==> config.mk <==
export PLATFORM = asap7
export DESIGN_NAME = writeback_arbiter_flat
export DESIGN_NICKNAME = d
export VERILOG_FILES = /design/src/rtl/writeback_arbiter_if.sv /design/src/rtl/writeback_arbiter.sv /design/src/flat_wrapper.sv
export SDC_FILE = /design/constraint.sdc
export NUM_CORES = 1
export LEC_CHECK = 0
export BUFFER_PORTS_ARGS = -buffer_cell BUFx2_ASAP7_75t_R
export CORE_UTILIZATION = 53
export CORNER = WC
export CTS_CLUSTER_SIZE = 10
export DETAILED_ROUTE_END_ITERATION = 10
export GPL_TIMING_DRIVEN = 0
export PLACE_DENSITY = 0.91
export SLEW_MARGIN = 20
export SYNTH_ARGS = -nofsm -noshare
export SYNTH_HDL_FRONTEND = slang
export SYNTH_SLANG_ARGS = --single-unit
==> constraint.sdc <==
# times in ps, capacitances in fF
create_clock -name clk -period 470 [get_ports clk]
set_clock_uncertainty 20 [all_clocks]
set_input_delay 70.5 -clock clk [delete_from_list [all_inputs] [get_ports clk]]
set_output_delay 70.5 -clock clk [all_outputs]
set_load 1 [all_outputs]
==> src/rtl/writeback_arbiter_if.sv <==
// Writeback handshake bundle: ALU/LSU result offers in,
// register file write port and retire pulses out.
interface writeback_arbiter_if #(
  parameter int XLEN = 32
);
  logic            alu_valid;
  logic            alu_ready;
  logic [4:0]      alu_rd;
  logic [XLEN-1:0] alu_val;
  logic            lsu_valid;
  logic            lsu_ready;
  logic [4:0]      lsu_rd;
  logic [XLEN-1:0] lsu_val;
  logic            w0en;
  logic [4:0]      w0addr;
  logic [XLEN-1:0] w0val;
  logic            retire_alu;
  logic            retire_lsu;
  logic [4:0]      retire_rd;

  modport master (
    output alu_valid, alu_rd, alu_val,
    output lsu_valid, lsu_rd, lsu_val,
    input  alu_ready, lsu_ready,
    input  w0en, w0addr, w0val,
    input  retire_alu, retire_lsu, retire_rd
  );

  modport slave (
    input  alu_valid, alu_rd, alu_val,
    input  lsu_valid, lsu_rd, lsu_val,
    output alu_ready, lsu_ready,
    output w0en, w0addr, w0val,
    output retire_alu, retire_lsu, retire_rd
  );
endinterface

==> src/rtl/writeback_arbiter.sv <==
// Writeback arbiter: one-entry ALU hold buffer, unbuffered LSU path,
// starvation-guarded arbitration, registered RF write + retire pulses.
// Ports: clk, rst (async active-low), flush, bus (slave modport).
module writeback_arbiter #(
  parameter int XLEN         = 32,
  parameter int STARVE_LIMIT = 3
) (
  input logic                clk,
  input logic                rst,
  input logic                flush,
  writeback_arbiter_if.slave bus
);
  localparam int CW = $clog2(STARVE_LIMIT + 1);

  logic            r_hold_v;
  logic [4:0]      r_hold_rd;
  logic [XLEN-1:0] r_hold_val;
  logic [CW-1:0]   r_cnt;

  logic            r_w0en;
  logic [4:0]      r_w0addr;
  logic [XLEN-1:0] r_w0val;
  logic            r_ret_alu;
  logic            r_ret_lsu;
  logic [4:0]      r_ret_rd;

  logic            w_starved;
  logic            w_grant_hold;
  logic            w_grant_lsu;
  logic            w_grant;
  logic            w_alu_load;
  logic [4:0]      w_sel_rd;
  logic [XLEN-1:0] w_sel_val;

  assign w_starved = (r_cnt == CW'(STARVE_LIMIT));

  // flush removes the hold entry from contention; LSU is unaffected
  always_comb begin
    w_grant_hold = 1'b0;
    w_grant_lsu  = 1'b0;
    if (r_hold_v && !flush &&
        (!bus.lsu_valid || w_starved))
      w_grant_hold = 1'b1;
    else if (bus.lsu_valid)
      w_grant_lsu = 1'b1;
  end

  assign w_grant   = w_grant_hold | w_grant_lsu;
  assign w_sel_rd  = w_grant_hold ? r_hold_rd : bus.lsu_rd;
  assign w_sel_val = w_grant_hold ? r_hold_val : bus.lsu_val;

  assign bus.alu_ready =
    !flush && (!r_hold_v || w_grant_hold);
  assign bus.lsu_ready = w_grant_lsu;

  assign w_alu_load = bus.alu_valid && bus.alu_ready;

  always_ff @(posedge clk or negedge rst) begin
    if (!rst) begin
      r_hold_v   <= 1'b0;
      r_hold_rd  <= '0;
      r_hold_val <= '0;
    end else if (flush) begin
      r_hold_v <= 1'b0;
    end else if (w_alu_load) begin
      r_hold_v   <= 1'b1;
      r_hold_rd  <= bus.alu_rd;
      r_hold_val <= bus.alu_val;
    end else if (w_grant_hold) begin
      r_hold_v <= 1'b0;
    end
  end

  always_ff @(posedge clk or negedge rst) begin
    if (!rst)
      r_cnt <= '0;
    else if (flush || w_grant_hold || !r_hold_v)
      r_cnt <= '0;
    else if (w_grant_lsu && !w_starved)
      r_cnt <= r_cnt + 1'b1;
  end

  always_ff @(posedge clk or negedge rst) begin
    if (!rst) begin
      r_w0en    <= 1'b0;
      r_w0addr  <= '0;
      r_w0val   <= '0;
      r_ret_alu <= 1'b0;
      r_ret_lsu <= 1'b0;
      r_ret_rd  <= '0;
    end else begin
      r_w0en    <= w_grant && (w_sel_rd != 5'd0);
      r_ret_alu <= w_grant_hold;
      r_ret_lsu <= w_grant_lsu;
      if (w_grant) begin
        r_w0addr <= w_sel_rd;
        r_w0val  <= w_sel_val;
        r_ret_rd <= w_sel_rd;
      end
    end
  end

  assign bus.w0en       = r_w0en;
  assign bus.w0addr     = r_w0addr;
  assign bus.w0val      = r_w0val;
  assign bus.retire_alu = r_ret_alu;
  assign bus.retire_lsu = r_ret_lsu;
  assign bus.retire_rd  = r_ret_rd;
endmodule

==> src/flat_wrapper.sv <==
// flat-port wrapper written by rule: the top's interface ports become plain ports
module writeback_arbiter_flat 
#(
  parameter int XLEN         = 32,
  parameter int STARVE_LIMIT = 3
)
  (clk, rst, flush, bus_alu_valid, bus_alu_rd, bus_alu_val, bus_lsu_valid, bus_lsu_rd, bus_lsu_val, bus_alu_ready, bus_lsu_ready, bus_w0en, bus_w0addr, bus_w0val, bus_retire_alu, bus_retire_lsu, bus_retire_rd);
  writeback_arbiter_if #(.XLEN(XLEN)) bus_i ();
  input logic clk;
  input logic rst;
  input logic flush;
  input wire logic [$bits(bus_i.alu_valid)-1:0] bus_alu_valid;
  input wire logic [$bits(bus_i.alu_rd)-1:0] bus_alu_rd;
  input wire logic [$bits(bus_i.alu_val)-1:0] bus_alu_val;
  input wire logic [$bits(bus_i.lsu_valid)-1:0] bus_lsu_valid;
  input wire logic [$bits(bus_i.lsu_rd)-1:0] bus_lsu_rd;
  input wire logic [$bits(bus_i.lsu_val)-1:0] bus_lsu_val;
  output wire logic [$bits(bus_i.alu_ready)-1:0] bus_alu_ready;
  output wire logic [$bits(bus_i.lsu_ready)-1:0] bus_lsu_ready;
  output wire logic [$bits(bus_i.w0en)-1:0] bus_w0en;
  output wire logic [$bits(bus_i.w0addr)-1:0] bus_w0addr;
  output wire logic [$bits(bus_i.w0val)-1:0] bus_w0val;
  output wire logic [$bits(bus_i.retire_alu)-1:0] bus_retire_alu;
  output wire logic [$bits(bus_i.retire_lsu)-1:0] bus_retire_lsu;
  output wire logic [$bits(bus_i.retire_rd)-1:0] bus_retire_rd;
  assign bus_i.alu_valid = bus_alu_valid;
  assign bus_i.alu_rd = bus_alu_rd;
  assign bus_i.alu_val = bus_alu_val;
  assign bus_i.lsu_valid = bus_lsu_valid;
  assign bus_i.lsu_rd = bus_lsu_rd;
  assign bus_i.lsu_val = bus_lsu_val;
  assign bus_alu_ready = bus_i.alu_ready;
  assign bus_lsu_ready = bus_i.lsu_ready;
  assign bus_w0en = bus_i.w0en;
  assign bus_w0addr = bus_i.w0addr;
  assign bus_w0val = bus_i.w0val;
  assign bus_retire_alu = bus_i.retire_alu;
  assign bus_retire_lsu = bus_i.retire_lsu;
  assign bus_retire_rd = bus_i.retire_rd;
  writeback_arbiter #(.XLEN(XLEN), .STARVE_LIMIT(STARVE_LIMIT)) u_core (.clk(clk), .rst(rst), .flush(flush), .bus(bus_i));
endmodule
==> reports/metrics.cfg, run 1 <==
[timing]
fin_tns_setup_ps=0
setup_ws_ps=23.98
finalMaxSlewViolations=0
tightest_slew_ps=108.1
fin_crit_sh_pct=94.90
max_slew_margin_pct=66.22
finalHoldViolCount=0
grt_setup_unrepaired=false
min_period_ps=446.0
setup_viol=0
timing.fmax_ghz=2.242

[min_path]
min_to=u_core.bus.retire_lsu
min_path_cells=4
hp-class=in -> reg
min-delay-start=flush

[logic_synthesis]
yosysWarnings=1
yosysUniqueCellTypes=24
syn_avg_cell_area_sq_um=0.1589
syn_area_sq_um=56.40
synthCells=355
yosys_register_bits=80
ys_seq_area_share_pct=53.77

[clocking]
cts_tree=built
cts_buffers=9
clockBufferDepth=2
clock_sinks=80
cts_root_buf=BUFx2
clock_latency_ps=102
htreeDepth=3
clk_pin_slew_worst_paths_ps=60

[route]
post_drt_wl_per_cell_um=1.769
dr.pass1.iters=4
ant_nets=0
totalWireLength_mm=1.429
dr_total_vias=4860
drc=0
drt_iter0_drc=85
avgViaCountPerCell=6.015

[die]
coreArea_sq_um=102.5
io_pins=126
rows=37
die_width_um=12.32
die-area_sq_um=151.7
start_util_pct=55.02
die-height_um=12.32

[finish]
final_cell_mix=BUFx2, DFFASRHQNx1, TIEHIx1
area_delta_synth_final_pct=50.93
drive_above_1_share_pct=54.09
instances_no_fill=808
seqCellArea_sq_um=30.33
fillers=426
layout.nets=808
final_area_sq_um=85.12
layout_commonest_cell=BUFx2
multi_input_comb_area_sq_um=21.01
insertedDiodeCount=0

[grt]
grt-ovfl-total=0
grt_pass1_wl_mm=2.181
grt_start_max_net_pins=25
grt_util_all_layers_pct=11.30
grt_pass1_vias=4594

[critical_path]
crit_type=reg -> reg
critPathMaxFanout=10
path_delay_family=buffers and inverters
rrSetupSlack_ps=24
rr_endpoint=u_core.bus.w0val[16]
path_common_cell=BUFx2
slowest_stage=DFFASRHQNx1
r2r_cells=7
slowest_delay_ps=113
start_kind=register
crit_path_end_kind=register
cp_num_buf_inv=3
critPathRequiredTime_ps=519
worstPathArrival_ps=495
r2r-start=u_core.r_hold_v
cp_num_cells=7
path_cells=NOR2x2, BUFx2, OR2x2, BUFx3, BUFx2, OA21x2, AOI22x1

[placement]
placed_area_sq_um=71.86
portBuffers=124
dp_hpwl_um=922.7
placed_cells=635
gp_congestion=0.5364
dp_worst_setup_slack_ps=21.50

[job]
cap_violations=0

[pwr]
power_density_mw_per_mm2=4609
p_leak_uw=0.8042
max-vdd-ir-drop_uv=2468

[outcome]
status=complete, no violations

## worst max path at each step
| stage | start | end | slack, ps |
|---|---|---|---|
| floorplan | u_core.r_cnt[0] | bus_lsu_ready | 75 |
| global placement | u_core.r_cnt[0] | bus_lsu_ready | 25 |
| detailed placement | u_core.r_cnt[0] | bus_lsu_ready | 22 |
| CTS | u_core.r_hold_v | bus_lsu_ready | 13 |
| global route | u_core.r_cnt[1] | bus_alu_ready | 8 |
| finish | u_core.r_hold_v | u_core.bus.w0val[16] | 24 |
## cell usage after synthesis (all sizes together)
cell	number	area share (%)
OR2	1	0.16
OAI21	1	0.21
TIEHI	1	0.078
OR5	1	0.21
AOI22	37	9.6
DFFASRHQN	80	54
AND3	2	0.31
OA21	39	7.1
INV	42	3.3
BUF	30	5.6
AND5	1	0.21
NAND2	40	6.3
OA211	2	0.41
NOR2	39	6.3
AND2	1	0.16
AO21	38	6.4
## what timing repair did
action / 4_1_cts / 5_1_grt
endpoints found under the hold margin: 112 / 45
pin swaps: 3 / 2
setup endpoints to repair: 1 / 1
setup buffers: 7 / 0
hold buffers: 110 / 42
gates resized for setup: 4 / 0
## final cells by class
cell class                 instances  area share (%)
clock inverter                     2          0.2055
buffer                            28           3.511
sequential                        80           35.63
inverter                          42           2.175
clock buffer                      14           1.936
timing repair buffer             286           25.21
multi-input combinational        202           24.68
tap                               74           2.535
tie                               80           4.111
## worst register-to-register path: stages (launching register included)
cell         delay, ps
DFFASRHQNx1        113
NOR2x2              34
BUFx2               47
OR2x2               43
BUFx3               40
BUFx2               53
OA21x2              40
AOI22x1             24
## kinds of logic after synthesis
logic type	Yosys count	share of synthesized area, %
other	1	0.07756
AO/OA/AOI/OAI	117	23.66
flip-flops	80	53.77
buffers and inverters	72	8.893
AND/OR/NAND/NOR	85	13.60
## report_power, final
group / internal, uW / switching, uW / leakage (uW) / total (uW)
Sequential: 156 / 16.2 / 0.195 / 173
Combinational: 64.5 / 50.4 / 0.577 / 116
Clock: 50.5 / 53.7 / 0.0316 / 104
Total: 271 / 120 / 0.804 / 392
## per-layer routing
metal,up-vias,routed length [um],GRT usage [%]
M6,0,0,0
M1,1827,-,-
M2,2549,416,23.12
M5,0,81,4.675
M3,399,756,24.56
M4,85,174,2.909
M7,-,0,0
## metrics by stage
step	power, uW	util [%]	hold slack [ps]
after detailed placement	272.3	70.11	61.88
after CTS	386.4	80.31	0.1665
final	392.3	83.04	7.282
after global routing	405.5	83.04	-0.4830
after floorplan	238.4	-	22.25
after global placement	268.9	69.32	62.64
## state kept, by name (all words and copies together), names as in the netlist
signal                 flops
u_core.bus.w0val          32
u_core.r_hold_val         32
u_core.bus.w0addr          5
u_core.r_hold_rd           5
u_core.r_cnt               2
u_core.bus.retire_alu      1
u_core.bus.retire_lsu      1
u_core.bus.w0en            1
u_core.r_hold_v            1
Power figures use the tool's default switching activity.
==> inputs of run 2 (changes only) <==
--- a/config.mk
+++ b/config.mk
@@ -6,12 +6,13 @@
 export NUM_CORES = 1
 export LEC_CHECK = 0
 export BUFFER_PORTS_ARGS = -buffer_cell BUFx2_ASAP7_75t_R
-export CORE_UTILIZATION = 53
+export CORE_UTILIZATION = 48
 export CORNER = WC
 export CTS_CLUSTER_SIZE = 10
 export DETAILED_ROUTE_END_ITERATION = 10
 export GPL_TIMING_DRIVEN = 0
-export PLACE_DENSITY = 0.91
+export MAX_ROUTING_LAYER = M5
+export PLACE_DENSITY = 0.88
 export SLEW_MARGIN = 20
 export SYNTH_ARGS = -nofsm -noshare
 export SYNTH_HDL_FRONTEND = slang
==> constraint.sdc (replaced) <==
# times in ps, capacitances in fF
create_clock -name clk -period 407 [get_ports clk]
set_clock_uncertainty 20 [all_clocks]
set_input_delay 61.05 -clock clk [delete_from_list [all_inputs] [get_ports clk]]
set_output_delay 61.05 -clock clk [all_outputs]
set_load 1 [all_outputs]
==> run 2 against run 1 <==
  * The flow now finishes with violations (setup timing)
  * Flip-flop and latch count stayed put
  * Sequential power is 16% higher
  * Count of clock-buffer cells in the layout stayed put
  * Largest cell class unchanged
  * Largest power group unchanged
==> reports/metrics.cfg, run 2 (synthesis gave the netlist of run 1 again) <==
[die]
start_util_pct=49.59
io_pins=126
die-height_um=12.84
die-area_sq_um=164.8
coreArea_sq_um=113.7
die_width_um=12.84
rows=39

[finish]
layout_commonest_cell=BUFx2
utilization_pct=72.01
layout.nets=757
drive_above_1_share_pct=50.66
insertedDiodeCount=0
area_delta_synth_final_pct=45.22
fillers=500
final_cell_mix=BUFx2, DFFASRHQNx1, TIEHIx1

[clocking]
clk_pin_slew_worst_paths_ps=39
clock_sinks=80
cts_buffers=9
htreeDepth=3
clock_latency_ps=92
cts_root_buf=BUFx4
clockBufferDepth=2
cts_tree=built

[timing]
setup_ws_ps=-18.47
min_period_ps=425.5
grt_setup_unrepaired=true
timing.fmax_ghz=2.350
fin_crit_sh_pct=104.5
finalMaxSlewViolations=0
finalHoldViolCount=0
tightest_slew_ps=105.7
max_slew_margin_pct=66.98
setup_viol=22

[critical_path]
crit_path_end_kind=output port
crit_type=reg -> out
critPathRequiredTime_ps=326
critPathLaunch=u_core.r_cnt[1]
start_kind=register
critPathMaxFanout=2
worstPathArrival_ps=344
r2r-start=u_core.r_hold_v

[route]
avgViaCountPerCell=5.965
dr_total_vias=4539
drc=0
wl_m2_um=424
totalWireLength_mm=1.386
dr.pass1.iters=4
post_drt_wl_per_cell_um=1.821
dr_wl_m3_um=761
wl_m4_um=123
drt_iter0_drc=77
ant_nets=0

[grt]
grt_util_all_layers_pct=13.44
grt-ovfl-total=0
grt_pass1_vias=4551
grt_pass1_wl_mm=2.173
grt_start_max_net_pins=30

[pwr]
max-vdd-ir-drop_uv=2776
power_density_mw_per_mm2=5377
p_leak_uw=0.7677
total_power_uw=440.3

[placement]
dp_hpwl_um=986.9
gp_congestion=0.5835
portBuffers=124

[min_path]
min-delay-start=bus_alu_val[23]
hp-class=in -> reg

[outcome]
status=finished, violations left
violations=setup timing

[job]
cap_violations=0

-- run 2: critical path, cell delays in order, from the launching register on --
cell         delay, ps
DFFASRHQNx1        106
OAI21x1             42
NAND2x2             22
BUFx6f              28
AND2x4              28
BUFx6f              25
-- run 2: per-layer routing --
| layer | global-route usage [%] | part of all wire, % |
|---|---|---|
| M2 | 19.98 | 31 |
| M3 | 23.32 | 55 |
| M4 | 2.283 | 8.9 |
| M5 | 4.389 | 5.6 |
| M6 | - | 0 |
| M7 | - | 0 |
-- run 2: repair_timing --
item,4_1_cts,5_1_grt
endpoints found under the hold margin,108,14
hold buffers,85,14
setup endpoints to repair,22,44
pin swaps,3,1
setup buffers,7,1
resized for setup,8,8
-- run 2: worst paths after layout --
path	depth (start not counted)	slack (ps)	to
max in group asynchronous	5	278	u_core.r_hold_val[16]
min in group asynchronous	4	15	u_core.bus.w0val[23]
worst min register to register	1	63	u_core.bus.w0val[11]
worst max register to register	7	-10	u_core.bus.w0val[27]
worst min-delay path	3	4	u_core.r_hold_val[23]
worst max-delay path	5	-18	bus_lsu_ready
-- run 2: area by class of cell --
cell class | instances | area [sq um] | area share, %
Tap cell | 78 | 2.274 | 2.777
Inverter | 42 | 1.852 | 2.261
Multi-Input combinational cell | 202 | 21.07 | 25.73
Timing Repair Buffer | 234 | 17.86 | 21.81
Tie cell | 80 | 3.499 | 4.273
Clock inverter | 2 | 0.1458 | 0.1780
Buffer | 29 | 3.353 | 4.095
Sequential cell | 80 | 30.33 | 37.03
Clock buffer | 14 | 1.516 | 1.852
-- run 2: power by group --
group          internal [uW]  total [uW]  leakage (uW)  switching, uW
Combinational           70.8         127         0.545           56.2
Sequential               181         200         0.195           18.8
Clock                   52.7         113        0.0273           60.3
Total                    304         440         0.768            135
-- run 2: through the flow --
stage / std cells / hold WS [ps] / worst slack, ps / TNS (ps) / instance area [sq um]
floorplan: 434 / 12.80 / 21.50 / 0 / 59.85
global placement: 636 / 62.83 / -30.53 / -30.53 / 71.17
detailed placement: 639 / 51.00 / -38.86 / -118.6 / 72.10
CTS: 746 / 0.3170 / -14.00 / -226.9 / 80.63
global route: 761 / 0.001790 / -31.93 / -367.8 / 81.90
finish: 761 / 4.483 / -18.47 / -146.2 / 81.90
==> inputs of run 3 (changes only) <==
--- a/config.mk
+++ b/config.mk
@@ -6,13 +6,13 @@
 export NUM_CORES = 1
 export LEC_CHECK = 0
 export BUFFER_PORTS_ARGS = -buffer_cell BUFx2_ASAP7_75t_R
-export CORE_UTILIZATION = 48
+export CORE_UTILIZATION = 53
 export CORNER = WC
 export CTS_CLUSTER_SIZE = 10
 export DETAILED_ROUTE_END_ITERATION = 10
 export GPL_TIMING_DRIVEN = 0
 export MAX_ROUTING_LAYER = M5
-export PLACE_DENSITY = 0.88
+export PLACE_DENSITY = 0.91
 export SLEW_MARGIN = 20
 export SYNTH_ARGS = -nofsm -noshare
 export SYNTH_HDL_FRONTEND = slang
==> constraint.sdc (replaced) <==
# times in ps, capacitances in fF
create_clock -name clk -period 450 [get_ports clk]
set_clock_uncertainty 20 [all_clocks]
set_input_delay 67.5 -clock clk [delete_from_list [all_inputs] [get_ports clk]]
set_output_delay 67.5 -clock clk [all_outputs]
set_load 1 [all_outputs]
==> run 3 against run 2 <==
  * The run now ends clean
  * Combinational power fell by 4%
  * Total power fell by 6.3%
  * Clock power hardly changed
  * Critical endpoint is now u_core.bus.w0val[14]
  * Largest power group unchanged
==> reports/metrics.cfg, run 3 (synthesis gave the netlist of run 1 again) <==
[timing]
finalHoldWorstSlack_ps=10.84
grt_setup_unrepaired=true
finalMaxSlewViolations=0
max_slew_margin_pct=66.17
setup_ws_ps=11.82
finalHoldViolCount=0
tightest_slew_ps=108.3
fin_crit_sh_pct=97.37
timing.fmax_ghz=2.282
fin_tns_setup_ps=0
setup_viol=0
min_period_ps=438.2

[critical_path]
worstPathArrival_ps=483
r2r-start=u_core.r_hold_v
critPathRequiredTime_ps=495
r2r_cells=7
slowest_stage=DFFASRHQNx1
critPathMaxFanout=10
rrSetupSlack_ps=12
path_common_cell=BUFx3
rr_endpoint=u_core.bus.w0val[14]
slowest_delay_ps=114
path_cells=NOR2x2, BUFx2, OR2x2, BUFx3, BUFx3, OA21x2, AOI22x1
start_kind=register
crit_type=reg -> reg
crit_path_end_kind=register

[finish]
insertedDiodeCount=0
layout_commonest_cell=BUFx2
final_cell_mix=BUFx2, DFFASRHQNx1, TIEHIx1
utilization_pct=83.37
drive_above_1_share_pct=54.21
instances_no_fill=810
area_delta_synth_final_pct=51.53
layout.nets=810

[clocking]
clockBufferDepth=2
cts_root_buf=BUFx2
clock_sinks=80
clock_latency_ps=100
cts_buffers=9
htreeDepth=3
clk_pin_slew_worst_paths_ps=62
cts_tree=built

[die]
io_pins=126
die-area_sq_um=151.7
coreArea_sq_um=102.5
die-height_um=12.32
die_width_um=12.32
rows=37
start_util_pct=55.02

[outcome]
status=complete, no violations

[min_path]
min-delay-start=flush
hp-class=in -> reg
min_to=u_core.bus.retire_lsu
min_path_cells=4

[route]
drc=0
ant_nets=0
dr.pass1.iters=4
drt_iter0_drc=118
totalWireLength_mm=1.487
dr_total_vias=4942
avgViaCountPerCell=6.101
post_drt_wl_per_cell_um=1.836

[grt]
grt_start_max_net_pins=25
grt_pass1_vias=4811
grt_util_all_layers_pct=15.70
grt-ovfl-total=0
grt_pass1_wl_mm=2.324

[pwr]
power.internal_uw=283.9
p_clk_share_pct=26.7
power_frac_comb_pct=29.6
p_sw_uw=127.9
power_frac_seq_pct=43.8
max-vdd-ir-drop_uv=2437
p_leak_uw=0.8111
power_density_mw_per_mm2=4828
sw_frac_of_total_pct=30.99

[placement]
dp_hpwl_um=922.7
portBuffers=124
dp_worst_setup_slack_ps=4.440
gp_congestion=0.5893
placed_cells=635

[job]
cap_violations=0

==> run 3: cell type report <==
cell class              instances  area (sq um)
repair buffers                288         21.71
fillers                       425         17.04
tie cells                      80         3.499
inverters                      42         1.852
well taps                      74         2.158
clock inverters                 2        0.1750
flip-flops and latches         80         30.33
plain buffers                  28         3.018
multi-input cells             202         21.07
clock buffers                  14         1.648
==> run 3: worst max path at each step <==
stage                          from                   end  cells past startpoint
floorplan           u_core.r_cnt[0]         bus_lsu_ready                      5
global placement    u_core.r_cnt[0]         bus_lsu_ready                      6
detailed placement  u_core.r_cnt[0]         bus_lsu_ready                      6
CTS                 u_core.r_hold_v         bus_lsu_ready                      5
global route        u_core.r_cnt[0]         bus_alu_ready                      4
finish              u_core.r_hold_v  u_core.bus.w0val[14]                      7
==> run 3: layer usage <==
| metal | wire length [um] | share of wire [%] | up-vias | global-route usage (%) |
|---|---|---|---|---|
| M1 | - | - | 1831 | - |
| M2 | 430 | 29 | 2604 | 24.33 |
| M3 | 789 | 53 | 412 | 26.45 |
| M4 | 176 | 12 | 95 | 2.803 |
| M5 | 90 | 6.1 | 0 | 5.194 |
| M6 | 0 | 0 | 0 | - |
| M7 | 0 | 0 | - | - |
==> run 3: repair_timing <==
action                                 4_1_cts  5_1_grt
setup endpoints to repair                    1       20
pin swaps                                    3        4
hold buffers                               133       21
setup buffers                                7        0
resized for setup                            6        5
gates cloned                                 0        0
endpoints found under the hold margin      112       15
==> run 3: power groups by stage <==
stage,Combinational [uW],Clock [uW],Sequential [uW]
2_1_floorplan,67.3,0,182
6_report,122,110,181
3_5_place_dp,100,0,184
5_1_grt,128,116,182
4_1_cts,117,109,180
3_3_place_gp,97.2,0,184
==> run 3: critical path, delay by kind of cell (launching register included) <==
kind	cells	cell delay (ps)
compound gates	2	57
flops	1	114
simple gates	2	76
buf+inv	3	131
==> run 3: per-stage QoR <==
stage	cell area (sq um)	total power [uW]
3_3_place_gp	71.05	280.8
6_report	85.45	412.6
2_1_floorplan	59.85	248.9
4_1_cts	84.07	406.1
3_5_place_dp	71.86	284.4
5_1_grt	85.45	425.6
